[src/rtl/ob_cmd_mux.sv]
// N-channel command front-end for the order book: per-client command FIFOs merged
// round-robin onto one ob port, with responses routed back through an in-order tag FIFO.
package ob_pkg;
  localparam logic [2:0] OP_NOP       = 3'd0;
  localparam logic [2:0] OP_BUY       = 3'd1;
  localparam logic [2:0] OP_SELL      = 3'd2;
  localparam logic [2:0] OP_CANCEL    = 3'd3;
  localparam logic [2:0] OP_QRYBIDASK = 3'd4;

  typedef struct packed {
    logic [2:0]  opcode;
    logic [7:0]  uid;
    logic [15:0] price;
    logic [7:0]  qty;
  } cmd_t;

  typedef struct packed {
    logic [7:0]  uid;
    logic [1:0]  status;
    logic [15:0] data;
  } rsp_t;
endpackage

module ob_cmd_mux #(
  parameter int unsigned N_CH      = 4,
  parameter int unsigned DEPTH     = 4,
  parameter int unsigned TAG_DEPTH = 16,
  parameter int unsigned CMD_W     = $bits(ob_pkg::cmd_t),
  parameter int unsigned RSP_W     = $bits(ob_pkg::rsp_t)
) (
  input  logic                           clk,
  input  logic                           rst,
  input  logic [N_CH-1:0]                in_cmd_vld,
  input  logic [N_CH*CMD_W-1:0]          in_cmd,
  output logic [N_CH-1:0]                in_cmd_full_r,
  output logic                           cmd_vld_r,
  output logic [CMD_W-1:0]               cmd_r,
  input  logic                           cmd_full_r,
  input  logic                           rsp_vld,
  input  logic [RSP_W-1:0]               rsp,
  output logic                           rsp_accept,
  output logic [N_CH-1:0]                out_rsp_vld,
  output logic [RSP_W-1:0]               out_rsp,
  input  logic [N_CH-1:0]                out_rsp_accept,
  output logic [$clog2(TAG_DEPTH+1)-1:0] outstanding_r,
  output logic [N_CH-1:0]                err_ovf_r,
  output logic                           err_spur_r
);
  localparam int unsigned CH_W   = $clog2(N_CH);
  localparam int unsigned PTR_W  = $clog2(DEPTH);
  localparam int unsigned CNT_W  = $clog2(DEPTH + 1);
  localparam int unsigned TPTR_W = $clog2(TAG_DEPTH);
  localparam int unsigned OUT_W  = $clog2(TAG_DEPTH + 1);

  logic [CMD_W-1:0] mem     [N_CH][DEPTH];
  logic [PTR_W-1:0] rd_ptr  [N_CH];
  logic [PTR_W-1:0] wr_ptr  [N_CH];
  logic [CNT_W-1:0] cnt     [N_CH];
  logic [CNT_W-1:0] cnt_nxt [N_CH];
  logic [N_CH-1:0]  push, pop, nonempty;
  logic [CH_W-1:0]  rr_ptr, grant;
  logic             issue;

  logic [CH_W-1:0]   tag_mem [TAG_DEPTH];
  logic [TPTR_W-1:0] tag_rd, tag_wr;
  logic [CH_W-1:0]   head;
  logic              tag_empty, tag_full, tag_pop;

  // Per-channel push/pop strobes and next occupancy
  always_comb begin
    for (int i = 0; i < N_CH; i++) begin
      nonempty[i] = (cnt[i] != '0);
      push[i]     = in_cmd_vld[i] & ~in_cmd_full_r[i];
      case ({push[i], pop[i]})
        2'b10:   cnt_nxt[i] = cnt[i] + 1'b1;
        2'b01:   cnt_nxt[i] = cnt[i] - 1'b1;
        default: cnt_nxt[i] = cnt[i];
      endcase
    end
  end

  // Round-robin grant: first non-empty channel at or after rr_ptr
  always_comb begin
    logic            found;
    logic [CH_W-1:0] idx;
    found = 1'b0;
    idx   = '0;
    grant = '0;
    for (int k = 0; k < N_CH; k++) begin
      idx = CH_W'((32'(rr_ptr) + 32'(k)) % N_CH);
      if (!found && nonempty[idx]) begin
        grant = idx;
        found = 1'b1;
      end
    end
    issue = (|nonempty) & ~cmd_full_r & ~tag_full;
    pop   = issue ? (N_CH'(1) << grant) : '0;
  end

  always_ff @(posedge clk) begin
    if (!rst) begin
      for (int i = 0; i < N_CH; i++) begin
        rd_ptr[i] <= '0;
        wr_ptr[i] <= '0;
        cnt[i]    <= '0;
      end
      in_cmd_full_r <= '0;
      err_ovf_r     <= '0;
    end else begin
      for (int i = 0; i < N_CH; i++) begin
        if (push[i]) wr_ptr[i] <= wr_ptr[i] + 1'b1;
        if (pop[i])  rd_ptr[i] <= rd_ptr[i] + 1'b1;
        cnt[i]           <= cnt_nxt[i];
        in_cmd_full_r[i] <= (cnt_nxt[i] == CNT_W'(DEPTH));
        if (in_cmd_vld[i] & in_cmd_full_r[i]) err_ovf_r[i] <= 1'b1;
      end
    end
  end

  // FIFO storage carries no reset; pointers alone define validity
  always_ff @(posedge clk) begin
    for (int i = 0; i < N_CH; i++) begin
      if (push[i]) mem[i][wr_ptr[i]] <= in_cmd[i*CMD_W +: CMD_W];
    end
    if (issue) tag_mem[tag_wr] <= grant;
  end

  always_ff @(posedge clk) begin
    if (!rst) begin
      cmd_vld_r <= 1'b0;
      cmd_r     <= '0;
      rr_ptr    <= '0;
    end else begin
      cmd_vld_r <= issue;
      if (issue) begin
        cmd_r  <= mem[grant][rd_ptr[grant]];
        rr_ptr <= (grant == CH_W'(N_CH - 1)) ? '0 : grant + 1'b1;
      end
    end
  end

  // Response routing to the channel owning the oldest outstanding command
  always_comb begin
    tag_empty   = (outstanding_r == '0);
    tag_full    = (outstanding_r == OUT_W'(TAG_DEPTH));
    head        = tag_mem[tag_rd];
    rsp_accept  = tag_empty | out_rsp_accept[head];
    tag_pop     = rsp_vld & rsp_accept & ~tag_empty;
    out_rsp_vld = (rsp_vld & ~tag_empty) ? (N_CH'(1) << head) : '0;
    out_rsp     = rsp;
  end

  always_ff @(posedge clk) begin
    if (!rst) begin
      tag_rd        <= '0;
      tag_wr        <= '0;
      outstanding_r <= '0;
      err_spur_r    <= 1'b0;
    end else begin
      if (issue)   tag_wr <= tag_wr + 1'b1;
      if (tag_pop) tag_rd <= tag_rd + 1'b1;
      case ({issue, tag_pop})
        2'b10:   outstanding_r <= outstanding_r + 1'b1;
        2'b01:   outstanding_r <= outstanding_r - 1'b1;
        default: outstanding_r <= outstanding_r;
      endcase
      if (rsp_vld & tag_empty) err_spur_r <= 1'b1;
    end
  end
endmodule

[config.mk]
export PLATFORM = ihp-sg13g2
export DESIGN_NAME = ob_cmd_mux
export DESIGN_NICKNAME = d
export VERILOG_FILES = /design/src/rtl/ob_cmd_mux.sv
export SDC_FILE = /design/constraint.sdc
export NUM_CORES = 1
export LEC_CHECK = 0
export BUFFER_PORTS_ARGS = -buffer_cell sg13g2_buf_2
export CORE_MARGIN = 20
export CORE_UTILIZATION = 59
export CTS_CLUSTER_DIAMETER = 30
export CTS_CLUSTER_SIZE = 5
export DETAILED_ROUTE_END_ITERATION = 8
export GPL_TIMING_DRIVEN = 0
export PLACE_DENSITY_LB_ADDON = 0.05
export SYNTH_ARGS = -nofsm -noshare
export SYNTH_HDL_FRONTEND = slang
export SYNTH_SLANG_ARGS = --single-unit
[constraint.sdc]
create_clock -name clk -period 1.9 [get_ports clk]
set_clock_uncertainty 0.05 [all_clocks]
set_input_delay 0.285 -clock clk [delete_from_list [all_inputs] [get_ports clk]]
set_output_delay 0.285 -clock clk [all_outputs]
set_load 0.02 [all_outputs]
==> impl_metrics.toml, run 1 <==
[status]
status = "finished, violations left"
violations = "fanout limit, setup timing"

[cts]
cts.sinks = 684
cts_buffers = 232
clk_latency_ns = 0.42
cts_root_buf = "buf_16"
clk_pin_slew_ns = 0.02
clock_path_buffers = 4
htree_levels = 5
cts_tree = "done"

[setup_path]
startpoint_type = "register"
end_kind = "register"
crit_type = "register to register"
critPathArrivalTime_ns = 2.28
timing.rr.start = "rr_ptr[1]"
cp_max_fo = 7
crit_end = "cmd_r[2]"
timing.rr.end = "cmd_r[2]"
rrSetupSlack_ns = -0.15
required_ns = 2.13
crit_start = "rr_ptr[1]"
r2r_cells = 12

[run]
maxCapViolCount = 0

[global_routing]
grt_pass1_vias = 22700
antenna_found_initial = 0
grt_usage = 0.154
grt_max_degree = 17
grt_first_pass_wirelength_um = 206000
grt.overflow.total = 0

[die]
tap_cells = 0
dieHeight_um = 351
fp.dieW_um = 351
io_pins = 259
die-area_mm2 = 0.123
start_util = 0.599
core_region_area_mm2 = 0.0949
row_count = 81

[logic_synthesis]
synth_cell_type_count = 32
syn-cell-area_mm2 = 0.0569
seq_area_frac_synth = 0.589
yosysTopAreaCellShare = 0.589
synth_top_area_cell = "dfrbpq_1"
yosysWarnings = 1
synthCells = 2115
synth_seq_cells = 684
syn_area_per_cell_um2 = 26.9
netlist_top_cells_area = "dfrbpq_1 59%, mux2_1 21%, mux4_1 10%, buf_1 1.7%, nand2_1 1.5%"

[final_layout]
antenna_cells = 0
layout.nets = 3726
drive_gt1_frac = 0.220
fin_util = 0.863
design_area_mm2 = 0.0819
area_delta_synth_final_pct = 43.9

[timing]
max-slew-margin-rel = 0.820
finalSetupViolCount = 84
drv_fanout = 1
period_minus_slack_ns = 2.05
hold_viol = 0
slew_violations = 0
fmax_ghz = 0.488
rsz0062_at_grt = "yes"
tightest_slew_ns = 0.452
setup_slack_ns = -0.149
setup_tns_ns = -4.41
finalCritPeriodShare = 1.08

[power_and_ir_drop]
power.total_w = 0.0888
p_leak_nw = 1770
p_per_area_mw_per_mm2 = 1080
ir_worst_vdd_mv = 24.9

[detailed_routing]
routed_wl_um = 159000
top_layer = "Metal5"
num_vias = 23200
route.detailed.drc = 0
post_drt_wl_per_cell_um = 43.3
metal2Wirelength_um = 80200
route.metal4.wl_um = 11600
drt_first_pass_iters = 5
ant_nets = 0
wl_metal3_um = 66700
viasPerCell = 6.34
drtIter0Drc = 1905

[placed_design]
port_buffers = 232
globalplace.congestion = 0.533
hpwl_um = 103000
pre_cts_ws_ns = -1.07
place_area_mm2 = 0.0648

[worst_hold_path]
hp-class = "input port to register"
## repair_timing
item	in CTS	in global routing
hold buffers	48	34
endpoints found under the hold margin	103	80
pin swaps	18	88
gates resized for setup	242	182
setup buffers	18	83
setup endpoints to repair	331	324
## per-layer routing
layer | vias up | GRT usage
Metal3 | 1144 | 0.244
Metal5 | - | 0.000222
Metal1 | 10700 | -
Metal4 | 29 | 0.0142
Metal2 | 11300 | 0.372
## state kept, by name, indices dropped and copies added, names as in the netlist, named ones only
name / flops
cmd_r: 35
cmd_vld_r: 1
cnt: 12
err_ovf_r: 4
err_spur_r: 1
in_cmd_full_r: 4
mem: 560
outstanding_r: 5
rd_ptr: 8
rr_ptr: 2
tag_mem: 32
tag_rd: 4
tag_wr: 4
wr_ptr: 8
## critical path, cell delays in order, from the launching register on
cell      delay [ns]
dfrbpq_1        0.18
buf_1           0.14
inv_1           0.12
a22oi_1         0.17
nand4_1         0.16
buf_4           0.13
mux4_1          0.24
buf_8           0.14
buf_16          0.10
buf_16          0.08
mux2_1          0.19
a22oi_1         0.14
nand2_1         0.07
## report_power, final
part | total, W | internal, W | switching (W)
combinational | 0.0330 | 0.0198 | 0.0132
sequential | 0.0298 | 0.0274 | 0.00236
clock | 0.0260 | 0.0191 | 0.00689
total | 0.0888 | 0.0663 | 0.0225
## area by class of cell
class,instances,area [um2]
buffer,191,2740
clock buffer,255,11300
clock inverter,97,631
fill,2474,13000
inverter,15,81.6
multi-input combinational,1216,21600
sequential,684,33500
tie,684,4960
timing repair buffer,524,7120
## cells in the mapped netlist
cell / instances
or3_1: 7
nand4_1: 10
buf_16: 1
or2_1: 1
mux2_1: 654
buf_2: 40
nor2b_1: 15
nand3_1: 15
a22oi_1: 44
and3_1: 8
nor3_2: 4
nor3_1: 20
nand2_1: 115
a21oi_1: 16
nand3b_1: 4
tiehi: 1
nand2b_1: 7
nor4_2: 1
o21ai_1: 24
buf_1: 130
mux4_1: 152
buf_4: 20
dfrbpq_1: 684
buf_8: 8
and2_1: 11
xor2_1: 9
and3_2: 1
and4_1: 3
nor4_1: 5
nor2_1: 64
inv_1: 15
xnor2_1: 26
## placed cells by master, fill, tap and decap left out, types with 57 or more instances in the layout
master / n
mux2_1: 653
dlygate4sd3_1: 82
inv_2: 57
buf_1: 176
buf_8: 79
nand2_1: 102
buf_16: 296
mux4_1: 152
dfrbpq_1: 681
buf_2: 307
tiehi: 684
nor2_1: 62
## logic make-up after synthesis
group,share of synthesized area
AO/OA/AOI/OAI,0.0148
XOR/XNOR,0.00893
buffers and inverters,0.0336
flip-flops,0.589
multiplexers,0.310
other,0.000128
AND/OR/NAND/NOR,0.0435
## worst min-delay path by stage
| stage | start | end | cells past startpoint |
|---|---|---|---|
| finish | in_cmd[8] | mem[0][8] | 2 |
| global placement | err_ovf_r[3] | err_ovf_r[3] | 2 |
| floorplan | tag_mem[12][1] | tag_mem[12][1] | 2 |
| global route | in_cmd[8] | mem[0][43] | 2 |
| detailed placement | err_ovf_r[3] | err_ovf_r[3] | 2 |
| CTS | in_cmd[126] | mem[3][56] | 2 |
## per-stage QoR
| stage | hold WS (ns) | instances |
|---|---|---|
| finish | 0.0477 | 3666 |
| global route | -0.0494 | 3666 |
| CTS | 0.000453 | 3553 |
| detailed placement | 0.225 | 3139 |
| global placement | 0.220 | 3030 |
| floorplan | 0.212 | 2798 |
(Power assumes the default switching activity.)
==> run 2, diff against run 1 <==
--- a/config.mk
+++ b/config.mk
@@ -12,7 +12,7 @@
 export CTS_CLUSTER_SIZE = 5
 export DETAILED_ROUTE_END_ITERATION = 8
 export GPL_TIMING_DRIVEN = 0
-export PLACE_DENSITY_LB_ADDON = 0.05
+export PLACE_DENSITY = 0.88
 export SYNTH_ARGS = -nofsm -noshare
 export SYNTH_HDL_FRONTEND = slang
 export SYNTH_SLANG_ARGS = --single-unit
==> run 2 against run 1 <==
Compared with the run above: the flow still finishes with violations (fanout limit, setup timing); flip-flop and latch count stayed put; non-clock buffer count is 29 higher; register-to-register slack worse by 0.23 ns; combinational power is 10% higher; critical path depth is 2 higher; highest routed layer unchanged.
==> impl_metrics.toml, run 2 (synthesis gave the netlist of run 1 again) <==
[status]
status = "finished, violations left"
violations = "fanout limit, setup timing"

[power_and_ir_drop]
p_leak_nw = 1800
p_per_area_mw_per_mm2 = 1130
power.total_w = 0.0942
ir_worst_vdd_mv = 23.2

[placed_design]
port_buffers = 232
globalplace.congestion = 0.521
hpwl_um = 105000

[setup_path]
timing.rr.end = "cmd_r[5]"
cp_max_fo = 8
crit_type = "register to register"
rrSetupSlack_ns = -0.38
crit_start = "cnt[3][2]"
end_kind = "register"
timing.rr.start = "cnt[3][2]"
critPathArrivalTime_ns = 2.52
startpoint_type = "register"
r2r_cells = 14
required_ns = 2.15

[timing]
setup_tns_ns = -13.33
tightest_slew_ns = 0.417
hold_viol = 0
slew_violations = 0
drv_fanout = 1
max-slew-margin-rel = 0.834
setup_slack_ns = -0.376
fmax_ghz = 0.439
finalSetupViolCount = 98
finalCritPeriodShare = 1.20
period_minus_slack_ns = 2.28
rsz0062_at_grt = "yes"

[die]
start_util = 0.599
dieHeight_um = 351
fp.dieW_um = 351
io_pins = 259
core_region_area_mm2 = 0.0949
die-area_mm2 = 0.123
row_count = 81
tap_cells = 0

[final_layout]
antenna_cells = 0
multi_input_area_mm2 = 0.0217
largest_reg_flops = 560
drive_gt1_frac = 0.231
regArea_mm2 = 0.0335
layout.nets = 3748
area_delta_synth_final_pct = 45.9
final_cell_mix = "684 x tiehi, 673 x dfrbpq_1, 651 x mux2_1"
final_common_cell = "tiehi"
fillers = 2060

[detailed_routing]
viasPerCell = 7.51
post_drt_wl_per_cell_um = 56.2
route.detailed.drc = 0
drtIter0Drc = 3830
drt_first_pass_iters = 5
ant_nets = 0
routed_wl_um = 207000
num_vias = 27700

[global_routing]
grt_usage = 0.194
antenna_found_initial = 0
grt_first_pass_wirelength_um = 255000
grt_max_degree = 17
grt_pass1_vias = 24800
grt.overflow.total = 0

[worst_hold_path]
min_to = "mem[1][26]"
hp-class = "input port to register"
whs_path_depth = 2
min-delay-start = "in_cmd[61]"

[cts]
cts_root_buf = "buf_16"
cts_buffers = 225
cts_tree = "done"
clock_path_buffers = 4
clk_pin_slew_ns = 0.02
clk_latency_ns = 0.43
htree_levels = 5
cts.sinks = 684

[run]
maxCapViolCount = 0
-- run 2: how the worst max path moves through the flow --
stage / end / slack (ns) / cells past startpoint
6_report: cmd_r[5] / -0.38 / 14
5_1_grt: cmd_r[5] / -0.41 / 13
4_1_cts: rsp_accept / -0.21 / 7
3_5_place_dp: cmd_r[0] / -0.95 / 14
3_3_place_gp: cmd_r[28] / -0.27 / 11
2_1_floorplan: cmd_r[25] / 0.17 / 11
-- run 2: critical path: stages (launching register included) --
cell	delay, ns
dfrbpq_1	0.24
nor3_2	0.07
buf_2	0.10
a22oi_1	0.16
nand4_1	0.25
buf_4	0.16
mux4_1	0.28
buf_8	0.14
buf_2	0.10
buf_16	0.08
buf_16	0.07
buf_1	0.10
mux2_1	0.18
a22oi_1	0.11
nand2_1	0.07
-- run 2: area by class of cell --
type / instances / share of cell area
Buffer: 172 / 0.0290
Clock buffer: 262 / 0.138
Clock inverter: 78 / 0.00586
Inverter: 15 / 0.00101
Multi-Input combinational cell: 1216 / 0.262
Sequential cell: 684 / 0.404
Tie cell: 684 / 0.0598
Timing Repair Buffer: 572 / 0.101
-- run 2: what timing repair did --
action	in CTS	in global routing
hold buffers	38	53
endpoints found under the hold margin	61	128
setup endpoints to repair	314	442
pin swaps	65	74
setup buffers	46	106
resized for setup	330	193
-- run 2: metrics by stage --
stage	util	std cells	hold slack, ns	area, um2	setup slack (ns)
floorplan	-	2798	0.212	61900	0.174
global placement	0.674	3030	0.220	64000	-0.269
detailed placement	0.682	3139	0.225	64800	-0.948
CTS	0.845	3553	0.000252	80200	-0.213
global route	0.875	3683	-0.00703	83000	-0.413
finish	0.875	3683	0.0574	83000	-0.376
-- run 2: routing by layer --
metal	wire [um]	vias to the layer above	GRT usage
Metal1	-	10800	-
Metal2	95600	13900	0.482
Metal3	75700	2857	0.260
Metal4	34300	127	0.0643
Metal5	1360	-	0.00103
-- run 2: power by group --
| group | switching, W | internal [W] |
|---|---|---|
| combinational | 0.0155 | 0.0209 |
| sequential | 0.00325 | 0.0275 |
| clock | 0.00766 | 0.0193 |
==> run 3, diff against run 2 <==
--- a/config.mk
+++ b/config.mk
@@ -13,6 +13,7 @@
 export DETAILED_ROUTE_END_ITERATION = 8
 export GPL_TIMING_DRIVEN = 0
 export PLACE_DENSITY = 0.88
+export RECOVER_POWER = 50
 export SYNTH_ARGS = -nofsm -noshare
 export SYNTH_HDL_FRONTEND = slang
 export SYNTH_SLANG_ARGS = --single-unit
==> run 3 against run 2 <==
Compared with the run above: the run still ends with fanout limit, setup timing unresolved; clock-buffer cell count unchanged; cell area down 0.21%; combinational power about the same; die area unchanged; sequential power about the same; via count up 0.11%; power about the same; clock power about the same; sequential share of layout area up 0.084 points; largest power group unchanged; highest routed layer unchanged.
==> impl_metrics.toml, run 3 (synthesis gave the netlist of run 1 again) <==
[detailed_routing]
viasPerCell = 7.52
drtIter0Drc = 3834
ant_nets = 0
routed_wl_um = 207000
post_drt_wl_per_cell_um = 56.3
drt_first_pass_iters = 5
route.detailed.drc = 0
num_vias = 27700

[setup_path]
required_ns = 2.15
critPathArrivalTime_ns = 2.58
r2r_cells = 14
rrSetupSlack_ns = -0.43
timing.rr.start = "cnt[3][0]"
critPathTopFamily = "buffers and inverters"
crit_chain = "nor3_2 > buf_2 > a22oi_1 > nand4_1 > buf_4 > mux4_1 > buf_8 > buf_2 > buf_16 > buf_16 > buf_1 > mux2_1 > a22oi_1 > nand2_1"
crit_buf_inv = 7
end_kind = "register"
critPathSlowestCell = "mux4_1"
startpoint_type = "register"
timing.rr.end = "cmd_r[5]"
cpPeakStageDelay_ns = 0.29
crit_type = "register to register"
cp_max_fo = 8

[timing]
setup_slack_ns = -0.434
finalSetupViolCount = 330
hold_viol = 0
max-slew-margin-rel = 0.815
finalCritPeriodShare = 1.23
slew_violations = 0
drv_fanout = 1
period_minus_slack_ns = 2.33
fmax_ghz = 0.428
tightest_slew_ns = 0.464
rsz0062_at_grt = "yes"

[status]
status = "finished, violations left"
violations = "fanout limit, setup timing"

[worst_hold_path]
whs_path_depth = 2
min-delay-start = "in_cmd[61]"
min_to = "mem[1][26]"
hp-class = "input port to register"

[global_routing]
grt_pass1_vias = 24800
grt.overflow.total = 0
grt_first_pass_wirelength_um = 255000
antenna_found_initial = 0
grt_max_degree = 17
grt_usage = 0.194

[final_layout]
antenna_cells = 0
layout.nets = 3748
final_common_cell = "tiehi"
multi_input_area_mm2 = 0.0217
regArea_mm2 = 0.0335
area_delta_synth_final_pct = 45.6
drive_gt1_frac = 0.207
final_cell_mix = "684 x tiehi, 673 x dfrbpq_1, 651 x mux2_1"
fillers = 2119
largest_reg_flops = 560
fin_util = 0.873
design_area_mm2 = 0.0829
fin_cells = 3683

[die]
die-area_mm2 = 0.123
core_region_area_mm2 = 0.0949
tap_cells = 0
dieHeight_um = 351
row_count = 81
fp.dieW_um = 351
start_util = 0.599
io_pins = 259

[placed_design]
hpwl_um = 105000
port_buffers = 232
place_inst = 3139
place_area_mm2 = 0.0648
globalplace.congestion = 0.521

[cts]
clock_path_buffers = 4
cts_tree = "done"
htree_levels = 5
cts_root_buf = "buf_16"
clk_latency_ns = 0.43
cts.sinks = 684
clk_pin_slew_ns = 0.02
cts_buffers = 225

[power_and_ir_drop]
intPower_w = 0.0677
netSwitchingFraction = 0.281
p_leak_nw = 1800
seq_power_share = 0.326
power_frac_clock = 0.287
power_frac_comb = 0.387
power.total_w = 0.0941
switching_power_w = 0.0265
p_per_area_mw_per_mm2 = 1140
ir_worst_vdd_mv = 23.3

[run]
maxCapViolCount = 0
## run 3: cell types whose count changed in the layout (fill, tap and decap cells not counted)
cell / change
buf_1: +89
buf_2: -88
and2_1: +1
and2_2: -1
nor2b_2: -1
buf_4: -1
nor2b_1: +1
## run 3: final cells by class
cell class | instances | area share
buffer | 172 | 0.0287
multi-input combinational | 1216 | 0.262
clock buffer | 262 | 0.138
inverter | 15 | 0.00101
timing repair buffer | 572 | 0.0997
clock inverter | 78 | 0.00587
sequential | 684 | 0.405
tie | 684 | 0.0599
## run 3: timing repair
action / in CTS / in global routing
setup endpoints to repair: 314 / 442
endpoints found under the hold margin: 61 / 128
pin swaps: 65 / 74
hold buffers: 38 / 53
setup buffers: 46 / 106
resized for setup: 330 / 193
## run 3: through the flow
step	worst slack [ns]	setup TNS (ns)	hold slack, ns
global route	-0.413	-39.37	-0.00703
finish	-0.434	-32.30	0.0569
global placement	-0.269	-41.85	0.220
floorplan	0.174	0	0.212
CTS	-0.213	-0.997	0.000252
detailed placement	-0.948	-112.91	0.225
## run 3: worst max-delay path by stage
stage,start,to,slack [ns],depth (start not counted)
2_1_floorplan,cnt[0][1],cmd_r[25],0.17,11
3_3_place_gp,cnt[3][0],cmd_r[28],-0.27,11
3_5_place_dp,cnt[0][1],cmd_r[0],-0.95,14
4_1_cts,register,rsp_accept,-0.21,7
5_1_grt,cnt[1][0],cmd_r[5],-0.41,13
6_report,cnt[3][0],cmd_r[5],-0.43,14
## run 3: power by group through the flow
stage,Combinational (W),Sequential [W],Clock (W)
2_1_floorplan,0.0182,0.0289,0
4_1_cts,0.0314,0.0299,0.0262
5_1_grt,0.0371,0.0309,0.0274
3_5_place_dp,0.0255,0.0297,0
6_report,0.0364,0.0307,0.0270
3_3_place_gp,0.0239,0.0293,0
## run 3: per-layer routing
metal   routed length [um]  GRT usage  part of all wire  vias to the layer above
Metal1                   -          -                 -                    10800
Metal2               95900      0.482              0.46                    13900
Metal3               76000      0.260              0.37                     2858
Metal4               33900     0.0643              0.16                      154
Metal5                1440    0.00103            0.0070                        -
